`src/rtl/propagation_controller.sv`:
```
// -----------------------------------------------------------------------------
// propagation_controller
//
// Sequential driver for the combinational three-colour reasoning_core. A run
// request latches a snapshot of the problem (candidate masks, adjacency and
// per-node question-bit costs) into registers that drive the core. The
// controller then feeds the core's narrowed masks back into those registers
// once per cycle. It stops when the core reaches a fixpoint, produces an empty
// candidate set (conflict), or the round limit is hit. The per-round core
// metrics are summed into saturating 32-bit totals for the host.
//
// Parameters
//   NODES       vertex count; must match the attached core
//   MAX_ROUNDS  maximum committed rounds per run (>= 1)
//
// Ports
//   clk, rst                   clock, synchronous active-high reset
//   start                      run request, honoured only when idle
//   init_masks                 initial 3-bit candidate mask per node
//   init_adjacency             bit i*NODES+j set: node j constrains node i
//   init_question_bits         32-bit question cost per node
//   core_node_masks            working masks driven to the core
//   core_adjacency             latched adjacency driven to the core
//   core_node_question_bits    latched costs driven to the core
//   core_forced_masks          core's narrowed masks for the current round
//   core_force_valid           core's forced flags (informational only)
//   core_activity_count        core's per-round activity
//   core_question_bits         core's per-round question bits
//   core_information_gain_q16  core's per-round Q16 information gain
//   busy                       high while rounds are being evaluated
//   done                       one-cycle completion pulse
//   status                     0 none, 1 fixpoint, 2 conflict, 3 round limit
//   rounds                     committed rounds in the current/last run
//   question_total             saturating sum of core_question_bits
//   info_total_q16             saturating sum of core_information_gain_q16
//   activity_total             saturating sum of core_activity_count
// -----------------------------------------------------------------------------
module propagation_controller #(
  parameter int NODES      = 9,
  parameter int MAX_ROUNDS = 16
) (
  input  logic                               clk,
  input  logic                               rst,
  input  logic                               start,
  input  logic [3*NODES-1:0]                 init_masks,
  input  logic [NODES*NODES-1:0]             init_adjacency,
  input  logic [32*NODES-1:0]                init_question_bits,
  output logic [3*NODES-1:0]                 core_node_masks,
  output logic [NODES*NODES-1:0]             core_adjacency,
  output logic [32*NODES-1:0]                core_node_question_bits,
  input  logic [3*NODES-1:0]                 core_forced_masks,
  input  logic [NODES-1:0]                   core_force_valid,
  input  logic [$clog2(4*NODES+1)-1:0]       core_activity_count,
  input  logic [31:0]                        core_question_bits,
  input  logic [31:0]                        core_information_gain_q16,
  output logic                               busy,
  output logic                               done,
  output logic [1:0]                         status,
  output logic [$clog2(MAX_ROUNDS+1)-1:0]    rounds,
  output logic [31:0]                        question_total,
  output logic [31:0]                        info_total_q16,
  output logic [31:0]                        activity_total
);

  localparam int RW = $clog2(MAX_ROUNDS + 1);
  localparam int AW = $clog2(4 * NODES + 1);

  typedef enum logic [1:0] {
    S_IDLE,
    S_PROP,
    S_DONE
  } state_t;

  typedef enum logic [1:0] {
    ST_NONE        = 2'd0,
    ST_FIXPOINT    = 2'd1,
    ST_CONFLICT    = 2'd2,
    ST_ROUND_LIMIT = 2'd3
  } status_t;

  // Totals must not wrap: a wrapped total would silently under-report cost.
  function automatic logic [31:0] sat_add(input logic [31:0] a,
                                          input logic [31:0] b);
    logic [32:0] sum;
    sum = {1'b0, a} + {1'b0, b};
    return sum[32] ? 32'hFFFF_FFFF : sum[31:0];
  endfunction

  state_t                    r_state;
  status_t                   r_status;
  logic                      r_busy;
  logic                      r_done;
  logic [RW-1:0]             r_rounds;
  logic [3*NODES-1:0]        r_masks;
  logic [NODES*NODES-1:0]    r_adjacency;
  logic [32*NODES-1:0]       r_question_bits;
  logic [31:0]               r_question_total;
  logic [31:0]               r_info_total;
  logic [31:0]               r_activity_total;

  logic                      w_conflict;
  logic                      w_fixpoint;
  logic [RW-1:0]             w_rounds_next;
  logic [31:0]               w_activity_ext;

  // Forced flags are derivable from the masks themselves; the controller only
  // needs the masks, so this input is deliberately left unconsumed.
  logic                      w_unused_force_valid;
  assign w_unused_force_valid = ^core_force_valid;

  // A node whose candidate set has been emptied makes the problem unsatisfiable.
  always_comb begin
    w_conflict = 1'b0;
    for (int i = 0; i < NODES; i++) begin
      if (core_forced_masks[3*i +: 3] == 3'b000) w_conflict = 1'b1;
    end
  end

  // Fixpoint compares every node's mask, not just forced ones: a narrowing
  // without a force is still progress and must be committed.
  assign w_fixpoint     = (core_forced_masks == r_masks);
  assign w_rounds_next  = r_rounds + RW'(1);
  assign w_activity_ext = {{(32-AW){1'b0}}, core_activity_count};

  // NOTE: every register, including the wide core-driving ones, is cleared on
  // reset so an abandoned run never leaks stale state into the core.
  always_ff @(posedge clk) begin
    if (rst) begin
      r_state          <= S_IDLE;
      r_status         <= ST_NONE;
      r_busy           <= 1'b0;
      r_done           <= 1'b0;
      r_rounds         <= '0;
      r_masks          <= '0;
      r_adjacency      <= '0;
      r_question_bits  <= '0;
      r_question_total <= '0;
      r_info_total     <= '0;
      r_activity_total <= '0;
    end else begin
      // NOTE: non-blocking assignments so every register in this block sees
      // the pre-edge values, independent of statement order.
      case (r_state)
        S_IDLE: begin
          r_done <= 1'b0;
          if (start) begin
            r_masks          <= init_masks;
            r_adjacency      <= init_adjacency;
            r_question_bits  <= init_question_bits;
            r_rounds         <= '0;
            r_question_total <= '0;
            r_info_total     <= '0;
            r_activity_total <= '0;
            r_status         <= ST_NONE;
            r_busy           <= 1'b1;
            r_state          <= S_PROP;
          end
        end

        S_PROP: begin
          if (w_conflict) begin
            r_status <= ST_CONFLICT;
            r_busy   <= 1'b0;
            r_done   <= 1'b1;
            r_state  <= S_DONE;
          end else if (w_fixpoint) begin
            r_status <= ST_FIXPOINT;
            r_busy   <= 1'b0;
            r_done   <= 1'b1;
            r_state  <= S_DONE;
          end else begin
            r_masks          <= core_forced_masks;
            r_question_total <= sat_add(r_question_total, core_question_bits);
            r_info_total     <= sat_add(r_info_total, core_information_gain_q16);
            r_activity_total <= sat_add(r_activity_total, w_activity_ext);
            r_rounds         <= w_rounds_next;
            // The limit is checked on the round just committed, so the last
            // allowed round is still accumulated.
            if (w_rounds_next == RW'(MAX_ROUNDS)) begin
              r_status <= ST_ROUND_LIMIT;
              r_busy   <= 1'b0;
              r_done   <= 1'b1;
              r_state  <= S_DONE;
            end
          end
        end

        S_DONE: begin
          r_done  <= 1'b0;
          r_state <= S_IDLE;
        end

        default: begin
          r_busy  <= 1'b0;
          r_done  <= 1'b0;
          r_state <= S_IDLE;
        end
      endcase
    end
  end

  assign core_node_masks         = r_masks;
  assign core_adjacency          = r_adjacency;
  assign core_node_question_bits = r_question_bits;
  assign busy                    = r_busy;
  assign done                    = r_done;
  assign status                  = r_status;
  assign rounds                  = r_rounds;
  assign question_total          = r_question_total;
  assign info_total_q16          = r_info_total;
  assign activity_total          = r_activity_total;

endmodule
```
`config.mk`:
```
export PLATFORM = ihp-sg13g2
export DESIGN_NAME = propagation_controller
export DESIGN_NICKNAME = d
export VERILOG_FILES = /design/src/rtl/propagation_controller.sv
export SDC_FILE = /design/constraint.sdc
export NUM_CORES = 1
export LEC_CHECK = 0
export ABC_AREA = 1
export ABC_CLOCK_PERIOD_IN_PS = 4600
export BUFFER_PORTS_ARGS = -buffer_cell sg13g2_buf_4
export CAP_MARGIN = 0
export CORE_UTILIZATION = 23
export CTS_CLUSTER_SIZE = 4
export DETAILED_ROUTE_END_ITERATION = 7
export PLACE_DENSITY = 0.42
export SLEW_MARGIN = 40
export SYNTH_ARGS = -nofsm -noshare
export SYNTH_HDL_FRONTEND = slang
export SYNTH_SLANG_ARGS = --single-unit
```
`constraint.sdc`:
```
create_clock -name clk -period 4.6 [get_ports clk]
set_input_delay 0.92 -clock clk [delete_from_list [all_inputs] [get_ports clk]]
set_output_delay 0.92 -clock clk [all_outputs]
set_load 0.1 [all_outputs]
```
# After elaboration in Yosys (flattened, before gate mapping)
# Cells that the tools add are included.
[totals] register_bits=503 out_inout_bits=501 in_bits=505 elab_cells=91
[classes] eq_ne=8 addsub=4 n_reduce_logical=18 mux=48 n_bitwise=2
[op_table] cell="2-to-1 mux 32 bit" n=10
[op_table] cell="one-hot mux 32 bit (2 select lines)" n=3
[op_table] cell="2-to-1 mux 27 bit" n=3
[op_table] cell="adder 32 x 32 -> 33 bit" n=2
[op_table] cell="one-hot mux 27 bit (2 select lines)" n=1
[op_table] cell="adder 32 x 6 -> 33 bit" n=1
[op_table] cell="== test 27 bit" n=1
[op_table] cell="logical NOT 3 bit" n=9
[op_table] cell="2-to-1 mux 1 bit" n=16
[op_table] cell="2-to-1 mux 2 bit" n=8
[op_table] cell="2-to-1 mux 5 bit" n=3
[op_table] cell="one-hot mux 5 bit (2 select lines)" n=1
[op_table] cell="one-hot mux 2 bit (2 select lines)" n=2
[op_table] cell="!= test 2 bit (second input constant)" n=3
[op_table] cell="AND reduction 3 bit" n=2
[op_table] cell="adder 5 x 1 -> 5 bit (second input constant)" n=1
[op_table] cell="== test 5 bit (second input constant)" n=1
[op_table] cell="!= test 4 bit (second input constant)" n=1
[op_table] cell="AND reduction 2 bit" n=2
[op_table] cell="AND reduction 4 bit" n=1
[op_table] cell="one-hot mux 1 bit (3 select lines)" n=1
[op_table] cell="nonzero test 3 bit" n=1
[op_table] cell="== test 2 x 1 -> 1 bit (second input constant)" n=1
[op_table] cell="== test 2 bit (second input constant)" n=1
[op_table] cell="4 further kinds" n=5

# Logic depth before layout (Yosys ltp)
# Gate-level depths: netlist (run 1).
[logic_depth] word_depth=12 ltp_mapped=36 mapped_depth_nobuf=36

# Worst setup path after synthesis (run 1)
# Ideal clock, no wire load.
[synth_path] kind="input to register" startpoint="in core_activity_count[0]" endpoint="reg r_activity_total[17] (netlist: activity_total[17])" t_arrival_ns=3.700 setup_slack_ns=0.773 setup_time_ns=0.128 path_stages=35 n_path_buf=3 cell_sequence="nand2_2 -> o21ai_1 -> nand2_2 -> nand2_2 -> inv_2 -> a21oi_2 -> nand2_2 -> nand2_2 -> a21oi_2 -> nor2_2 -> inv_2 -> nor2_2 -> inv_2 -> nor2_2 -> inv_4 -> nor3_2 -> nand3_1 -> nor3_2 -> nand4_1 -> buf_4 -> nor3_2 -> nand3_1 -> nor3_2 -> nand2_2 -> inv_4 -> nand2_2 -> nor2b_2 -> nand2_2 -> nor2_2 -> nand2b_2 -> buf_8 -> buf_16 -> o21ai_1 -> nand2_2 -> a21oi_2"
[synth_between] elab_chain_cells=5
[synth_rtl] element="start, declared" line_no="53" text="input logic [$clog2(4*NODES+1)-1:0] core_activity_count,"
[synth_rtl] element="adder 32 x 6 -> 33 bit" line_no="85" text="sum = {1'b0, a} + {1'b0, b};"
[synth_rtl] element="2-to-1 mux 32 bit" line_no="86" text="return sum[32] ? 32'hFFFF_FFFF : sum[31:0];"
[synth_rtl] element="2-to-1 mux 32 bit" line_no="166" text="end else if (w_fixpoint) begin"
[synth_rtl] element="2-to-1 mux 32 bit" line_no="161" text="if (w_conflict) begin"
[synth_rtl] element="one-hot mux 32 bit (2 select lines)" line_no="143" text="case (r_state)"
[synth_rtl] element="end signal, assigned" line_no="175" text="r_activity_total <= sat_add(r_activity_total, w_activity_ext);"
[synth_rtl] element="end, declared" line_no="99" text="logic [31:0] r_activity_total;"
# Every way passes these cells. The select of a mux whose other input is x is not followed.
# A chain may end at the register's enable or synchronous reset.

# Worst setup path in the final report (run 1)
[layout_path] startpoint="in core_activity_count[0]" endpoint="reg r_activity_total[8] (netlist: activity_total[8])"
# The elaborated chain is that of the path after synthesis.

==> results of run 1 <==
[placed cells by master (no fill, tap or decap), types with 20 or more instances in the layout]
cell	Yosys	routed
sg13g2_nand2_1	365	365
sg13g2_buf_1	190	268
sg13g2_tiehi	1	503
sg13g2_xor2_1	49	49
sg13g2_o21ai_1	455	455
sg13g2_dfrbpq_1	503	503
sg13g2_nand2_2	20	20
sg13g2_a21o_1	39	39
sg13g2_or2_1	35	35
sg13g2_nand3_1	59	59
sg13g2_inv_1	483	484
sg13g2_a21oi_2	22	22
sg13g2_nor2_1	120	120
sg13g2_a21oi_1	520	520
sg13g2_buf_16	2	177
sg13g2_buf_4	2	996
sg13g2_nand2b_1	33	33
sg13g2_xnor2_1	42	42
[tightest hold or removal path: cells and delay by family, from the launching register on]
kind	cells	cell delay, ns
buffers and inverters	1	0.03
AOI/OAI and AO/OA	1	0.05
DFF	1	0.17
[path summary, 6_finish.rpt]
check	startpoint	endpoint	slack [ns]	cells past startpoint
worst min register to register	core_adjacency[76]	core_adjacency[76]	0.28	2
worst min-delay path	core_adjacency[76]	core_adjacency[76]	0.28	2
worst max-delay path	core_activity_count[0]	activity_total[8]	0.76	34
worst max register to register	activity_total[0]	activity_total[8]	1.10	33
[layout make-up]
type | instances | area [um2] | area share [%]
inverter | 488 | 2670 | 3.72
tie | 503 | 3650 | 5.08
timing repair buffer | 1265 | 16400 | 22.8
sequential | 503 | 24600 | 34.3
clock buffer | 177 | 8030 | 11.2
multi-input combinational | 1819 | 16500 | 23.0
clock inverter | 1 | 5.44 | 0.00757
[registers in the layout, indices dropped and copies added, names as in the netlist, 5 cells and up]
name	count
core_node_question_bits	288
core_adjacency	81
activity_total	32
info_total_q16	32
question_total	32
core_node_masks	27
rounds	5
[layer usage]
metal,GRT usage (%),share of wire [%]
Metal2,19.2,50
Metal3,15.3,49
Metal4,0.0795,0.98
Metal5,0,0.031
[kinds of logic (layout without fill, tap and decap cells)]
family          count (synthesis)  count (layout)  share of synthesized area [%]
other cells                     1             503                         0.0160
xor+xnor                       91              91                           2.91
flops                         503             503                           54.3
compound gates               1046            1046                           21.5
buf+inv                       684            1931                           9.27
simple gates                  682             682                           11.9
[stage by stage]
stage	cell area, um2	std cells
after global placement	63900	4578
after floorplan	49000	3509
final	71900	4756
after CTS	71900	4756
after global routing	71900	4756
after detailed placement	63900	4578
[synth_stat cells, drive strengths merged]
library cell	count	area share, %
nor2	126	2.1
nand2	385	6.3
nor4	4	0.096
nor2b	11	0.23
nor3	18	0.42
a22oi	10	0.24
nand4	5	0.12
or2	35	0.70
a21o	39	1.1
xor2	49	1.6
nand3	59	1.2
buf	196	3.4
and2	3	0.060
nand2b	34	0.69
and3	2	0.056
xnor2	42	1.3
o21ai	455	9.1
inv	488	5.9
dfrbpq	503	54
tiehi	1	0.016
a21oi	542	11
[where the power goes]
part,internal (mW),total (mW),switching [mW]
logic,0.744,2.59,1.85
registers,6.34,6.48,0.134
clock network,5.58,7.61,2.02
total,12.7,16.7,4.00
==> results.toml, run 1 <==
[power]
leakagePower_nw = 8310
vdd_ir_drop_max_mv = 8.64
power.density_nw_per_um2 = 232
report.power.total_mw = 16.7

[floorplanning]
initial_utilization_pct = 23.1
coreArea_um2 = 196000
die_x_um = 479
fp-row-count = 117
chipHeight_um = 479
design.die.area_um2 = 230000
io_pins = 1006
tap_cell_count = 0

[setup_path]
worstSetupEndpointType = "register"
timing.critical_path.arrival_ns = 4.10
critPathLaunchType = "input port"
cell_family_contributing_the_most_delay_on_the_critical_path = "simple AND/OR/NAND/NOR gates"
timing_worst_setup_path_type = "in -> reg"
critical-path-max-stage-delay_ns = 0.20
timing.critical_path.mode_cell = "sg13g2_nand2_2"
timing.critical_path.required_ns = 4.86
timing.critical_path.slowest_stage_cell = "sg13g2_buf_1"
path_max_fanout = 8
crit_buf_inv = 7

[global_routing]
antenna_found_initial = 0
maximum_number_of_pins_on_one_net_before_global_route_repair = 17
grt_pass1_vias = 25300
grt_first_pass_wirelength_mm = 214
grt.overflow.total = 0
track_usage_pct = 8.57

[layout]
layout.core_utilization_pct = 36.7
layout.filler_cells = 12700
area_growth_pct = 58.6
layout.nets = 5260
drive_gt1_share_pct = 25.9
antenna_cells_inserted = 0

[detailed_routing]
drt_pass1_iterations = 5
wirelength_mm = 156
metal3WireLength_mm = 76.0
post_drt_via_cell_ratio = 5.08
metal4_length_mm = 1.52
routed-via-count = 24200
post-route-drc-count = 0
detail_route.iter0.violations = 1038
wirelength_metal2_mm = 78.1
routed_wire_length_per_instance_um = 32.8
detail-route-antenna-nets = 0

[synth]
yosys_warning_total = 1
post_synth_instance_area_um2 = 45400
synth_cells = 3007
synthesis.area_per_instance_um2 = 15.1
synth_seq_cells = 503
synth.distinct_cells = 33
seq_area_frac_synth_pct = 54.3

[clocking]
cts_tree = "done"
cts_root_buf = "sg13g2_buf_16"
clock_sinks = 503
clk-insertion-delay-late_ns = 0.40
cts.clk_slew.worst_paths_ns = 0.02
cts_resized = 0
htree_levels = 5
tritoncts.num_buffers = 175
hold_buffers = 0
clockBufferDepth = 4
cts.repair_timing.setup_buffer_count = 0

[timing]
least_margin_pin_slew_ns = 0.424
report.final.slew_viol_count = 0
finalClockSkew_ns = 0.0111
timing.final.hold_violations = 0
worst_slack_on_hold_paths_ns = 0.284
fmax_mhz = 260
postLayoutSetupSlackWorst_ns = 0.760
maxSlewHeadroom_pct = 83.1
pins_over_their_fanout_limit = 1
post-route-min-period_ns = 3.84
period_share_pct = 83.5
setup_viol = 0
grt_setup_unrepaired = "no"
fin_setup_tns_ns = 0

[worst_hold_path]
worstHoldPathType = "reg -> reg"

[placed_design]
portBuffers = 996
final_hpwl_dp_mm = 132
gp_routability_congestion = 0.562
dp_slack_ns = 0.364

[run_status]
violated_checks = "fanout limit"
run_status = "finished, violations left"

[job]
maxCapViolCount = 0
Power figures use the tool's default switching activity.
==> inputs of run 2 (changes only) <==
--- a/config.mk
+++ b/config.mk
@@ -6,7 +6,7 @@
 export NUM_CORES = 1
 export LEC_CHECK = 0
 export ABC_AREA = 1
-export ABC_CLOCK_PERIOD_IN_PS = 4600
+export ABC_CLOCK_PERIOD_IN_PS = 3650
 export BUFFER_PORTS_ARGS = -buffer_cell sg13g2_buf_4
 export CAP_MARGIN = 0
 export CORE_UTILIZATION = 23
==> constraint.sdc (replaced) <==
create_clock -name clk -period 3.65 [get_ports clk]
set_input_delay 0.73 -clock clk [delete_from_list [all_inputs] [get_ports clk]]
set_output_delay 0.73 -clock clk [all_outputs]
set_load 0.1 [all_outputs]
==> results.toml, run 2 (synthesis results as in run 1) <==
[setup_path]
critPathLaunchType = "input port"
timing.critical_path.required_ns = 3.92
timing_worst_setup_path_type = "in -> reg"
critical-path-max-stage-delay_ns = 0.16
worst-r2r-setup-slack_ns = 0.59
timing.critical_path.slowest_stage_cell = "sg13g2_o21ai_1"
timing.critical_path.arrival_ns = 3.46
timing.critical_path.mode_cell = "sg13g2_nand2_1"
worstSetupEndpointType = "register"
reg2regPathDepth = 36
path_max_fanout = 7

[power]
leakagePower_nw = 8290
power.density_nw_per_um2 = 292
vdd_ir_drop_max_mv = 14.2

[timing]
timing.final.hold_violations = 0
setup_viol = 0
grt_setup_unrepaired = "no"
least_margin_pin_slew_ns = 0.512
finalClockSkew_ns = 0.0119
period_share_pct = 87.6
fmax_mhz = 313
report.final.slew_viol_count = 0
fin_setup_tns_ns = 0
pins_over_their_fanout_limit = 1
maxSlewHeadroom_pct = 79.6
post-route-min-period_ns = 3.20

[layout]
fin_cells = 4774
most_common_cell_after_layout_fill_and_taps_aside = "sg13g2_buf_4"
largest_register_ffs = 288
layout.filler_cells = 12700
drive_gt1_share_pct = 26.1
final_cell_mix = "1000 x sg13g2_buf_4, 520 x sg13g2_a21oi_1, 503 x sg13g2_dfrbpq_1, 503 x sg13g2_tiehi, 484 x sg13g2_inv_1"
area_growth_pct = 58.9
layout.nets = 5278
antenna_cells_inserted = 0

[worst_hold_path]
worstHoldPathType = "reg -> reg"
whs_path_depth = 2

[run_status]
violated_checks = "fanout limit"
run_status = "finished, violations left"

[floorplanning]
chipHeight_um = 479
fp-row-count = 117
coreArea_um2 = 196000
io_pins = 1006
tap_cell_count = 0
design.die.area_um2 = 230000
die_x_um = 479
initial_utilization_pct = 23.1

[detailed_routing]
metal4_length_mm = 1.39
wirelength_mm = 157
metal3WireLength_mm = 76.5
wirelength_metal2_mm = 78.8
drt_pass1_iterations = 6
routed_wire_length_per_instance_um = 32.8
routed-via-count = 24300
post-route-drc-count = 0
post_drt_via_cell_ratio = 5.09
detail_route.iter0.violations = 1208
detail-route-antenna-nets = 0

[placed_design]
gp_routability_congestion = 0.562
place_inst = 4596
final_hpwl_dp_mm = 133
portBuffers = 996

[global_routing]
track_usage_pct = 8.62
antenna_found_initial = 0
grt_pass1_vias = 25700
grt.overflow.total = 0
grt_first_pass_wirelength_mm = 216
maximum_number_of_pins_on_one_net_before_global_route_repair = 17

[clocking]
hold_buffers = 0
cts.repair_timing.setup_buffer_count = 0
cts_resized = 0
cts_tree = "done"
tritoncts.num_buffers = 175
htree_levels = 5
clock_sinks = 503
cts.clk_slew.worst_paths_ns = 0.02
clockBufferDepth = 4
cts_root_buf = "sg13g2_buf_16"
clk-insertion-delay-late_ns = 0.41

[job]
maxCapViolCount = 0
-- run 2: final cells by class --
class	instances	area, um2	area share, %
clock buffers	177	8030	11.1
repair buffers	1283	16600	23.0
multi-input cells	1819	16500	22.9
flip-flops and latches	503	24600	34.2
inverters	488	2670	3.71
clock inverters	1	5.44	0.00755
tie cells	503	3650	5.06
-- run 2: path summary, 6_finish.rpt --
check	endpoint	from
worst max register to register	question_total[9]	question_total[0]
worst min register to register	core_node_question_bits[36]	core_node_question_bits[36]
worst max-delay path	question_total[9]	core_question_bits[0]
worst min-delay path	core_node_question_bits[36]	core_node_question_bits[36]
-- run 2: worst max-delay path: cells and delay by family --
kind / cells / cell delay, ns
simple gates: 32 / 2.21
buf+inv: 3 / 0.32
compound gates: 2 / 0.23
-- run 2: through the flow --
step | worst slack, ns | area (um2) | power [mW] | hold WS, ns | utilization (%)
floorplan | 0.0126 | 49000 | 10.3 | 0.338 | -
global placement | 0.0416 | 64100 | 11.5 | 0.278 | 32.7
detailed placement | 0.0226 | 64100 | 11.5 | 0.281 | 32.7
CTS | 0.497 | 72100 | 21.2 | 0.287 | 36.8
global route | 0.0378 | 72100 | 21.7 | 0.296 | 36.8
finish | 0.451 | 72100 | 21.1 | 0.284 | 36.8
-- run 2: layer usage --
| metal | track usage, % | vias up | part of all wire, % |
|---|---|---|---|
| Metal1 | - | 13200 | - |
| Metal2 | 19.5 | 11000 | 50 |
| Metal3 | 15.3 | 151 | 49 |
| Metal4 | 0.0108 | 2 | 0.89 |
| Metal5 | 0 | - | 0 |
-- run 2: power breakdown --
part / internal (mW) / switching (mW) / total, mW
logic: 0.941 / 2.33 / 3.28
clock network: 7.03 / 2.58 / 9.62
registers: 8.00 / 0.166 / 8.16
total: 16.0 / 5.08 / 21.1
==> inputs of run 3 (changes only) <==
--- a/config.mk
+++ b/config.mk
@@ -12,7 +12,6 @@
 export CORE_UTILIZATION = 23
 export CTS_CLUSTER_SIZE = 4
 export DETAILED_ROUTE_END_ITERATION = 7
-export PLACE_DENSITY = 0.42
 export SLEW_MARGIN = 40
 export SYNTH_ARGS = -nofsm -noshare
 export SYNTH_HDL_FRONTEND = slang
==> results.toml, run 3 (synthesis results as in run 1) <==
[run_status]
run_status = "finished, violations left"
violated_checks = "fanout limit"

[timing]
timing.final.hold_violations = 0
period_share_pct = 87.0
maxSlewHeadroom_pct = 79.8
fmax_mhz = 315
finalClockSkew_ns = 0.0132
least_margin_pin_slew_ns = 0.508
setup_viol = 0
fin_setup_tns_ns = 0
grt_setup_unrepaired = "no"
post-route-min-period_ns = 3.18
report.final.slew_viol_count = 0
pins_over_their_fanout_limit = 1

[power]
share_clk_of_total_power_pct = 45.6
report.power.total_mw = 21.1
power.density_nw_per_um2 = 291
p_seq_share_pct = 38.8
p_comb_share_pct = 15.6
p_int_mw = 16.0
leakagePower_nw = 8340
netSwitchingFraction_pct = 24.2
netSwitchingPower_mw = 5.09
vdd_ir_drop_max_mv = 9.95

[clocking]
clockBufferDepth = 4
tritoncts.num_buffers = 175
cts_root_buf = "sg13g2_buf_16"
hold_buffers = 0
cts.clk_slew.worst_paths_ns = 0.02
htree_levels = 5
cts_tree = "done"
cts_resized = 0
clock_sinks = 503
clk-insertion-delay-late_ns = 0.40
cts.repair_timing.setup_buffer_count = 0

[floorplanning]
die_x_um = 479
fp-row-count = 117
tap_cell_count = 0
io_pins = 1006
design.die.area_um2 = 230000
chipHeight_um = 479
coreArea_um2 = 196000
initial_utilization_pct = 23.1

[detailed_routing]
post_drt_via_cell_ratio = 5.28
wirelength_metal2_mm = 82.9
drt_pass1_iterations = 5
metal4_length_mm = 3.77
detail_route.iter0.violations = 1472
detail-route-antenna-nets = 0
wirelength_mm = 156
post-route-drc-count = 0
metal3WireLength_mm = 69.1
routed-via-count = 25300
routed_wire_length_per_instance_um = 32.5

[job]
maxCapViolCount = 0

[global_routing]
grt.overflow.total = 0
grt_first_pass_wirelength_mm = 216
antenna_found_initial = 0
grt_pass1_vias = 25500
track_usage_pct = 8.50
maximum_number_of_pins_on_one_net_before_global_route_repair = 17

[setup_path]
timing.critical_path.arrival_ns = 3.43
timing.critical_path.slowest_stage_cell = "sg13g2_o21ai_1"
timing_worst_setup_path_type = "in -> reg"
reg2regPathDepth = 33
timing.critical_path.mode_cell = "sg13g2_nand2_1"
critPathLaunchType = "input port"
timing.critical_path.required_ns = 3.90
critical-path-max-stage-delay_ns = 0.15
path_max_fanout = 8
worstSetupEndpointType = "register"

[layout]
layout.core_utilization_pct = 36.9
layout.nets = 5301
area_growth_pct = 59.5
fin_cells = 4797
antenna_cells_inserted = 0
most_common_cell_after_layout_fill_and_taps_aside = "sg13g2_buf_4"
largest_register_ffs = 288
final_design_area_no_fill_um2 = 72300
drive_gt1_share_pct = 26.1
final_cell_mix = "1004 x sg13g2_buf_4, 520 x sg13g2_a21oi_1, 503 x sg13g2_dfrbpq_1, 503 x sg13g2_tiehi, 484 x sg13g2_inv_1"

[placed_design]
portBuffers = 996
final_hpwl_dp_mm = 131
gp_routability_congestion = 0.601
place_inst = 4619
post_place_cell_area_um2 = 64300

[worst_hold_path]
worstHoldPathType = "reg -> reg"
whs_path_depth = 2
==> run 3: cell types whose count changed in the layout (fill, tap and decap cells not counted), sizes merged <==
cell	previous run	this run
buf	1460	1483
==> run 3: worst max-delay path: cells and delay by family <==
kind | cells | cell delay, ns
buffers and inverters | 3 | 0.28
AOI/OAI and AO/OA | 4 | 0.43
and+or+nand+nor | 27 | 1.97
==> run 3: area by class of cell <==
| class | instances | area (um2) |
|---|---|---|
| Inverter | 488 | 2670 |
| Clock buffer | 177 | 8030 |
| Timing Repair Buffer | 1306 | 16800 |
| Multi-Input combinational cell | 1819 | 16500 |
| Clock inverter | 1 | 5.44 |
| Tie cell | 503 | 3650 |
| Fill cell | 12400 | 124000 |
| Sequential cell | 503 | 24600 |
==> run 3: per-layer routing <==
metal	vias up	part of all wire, %	track usage, %
Metal1	13200	-	-
Metal2	11700	53	20.8
Metal3	457	44	13.6
Metal4	0	2.4	0.209
Metal5	-	0	0
==> run 3: through the flow <==
| stage | setup slack, ns | hold slack, ns |
|---|---|---|
| finish | 0.474 | 0.285 |
| global route | 0.0981 | 0.295 |
| CTS | 0.491 | 0.287 |
| detailed placement | 0.0622 | 0.280 |
| global placement | 0.0818 | 0.277 |
| floorplan | 0.0126 | 0.338 |
==> run 3: path summary, 6_finish.rpt <==
check,startpoint,to,slack (ns)
max,core_information_gain_q16[0],info_total_q16[8],0.47
min,core_node_question_bits[173],core_node_question_bits[173],0.28
max reg2reg,info_total_q16[0],info_total_q16[8],0.63
min reg2reg,core_node_question_bits[173],core_node_question_bits[173],0.28
==> run 3: power groups by stage <==
stage               registers, mW  clock network [mW]  logic (mW)
finish                       8.17                9.60        3.30
CTS                          8.17                9.68        3.30
global route                 8.20                9.96        3.47
detailed placement           8.22                   0        3.29
floorplan                    9.59                   0       0.674
global placement             8.20                   0        3.27
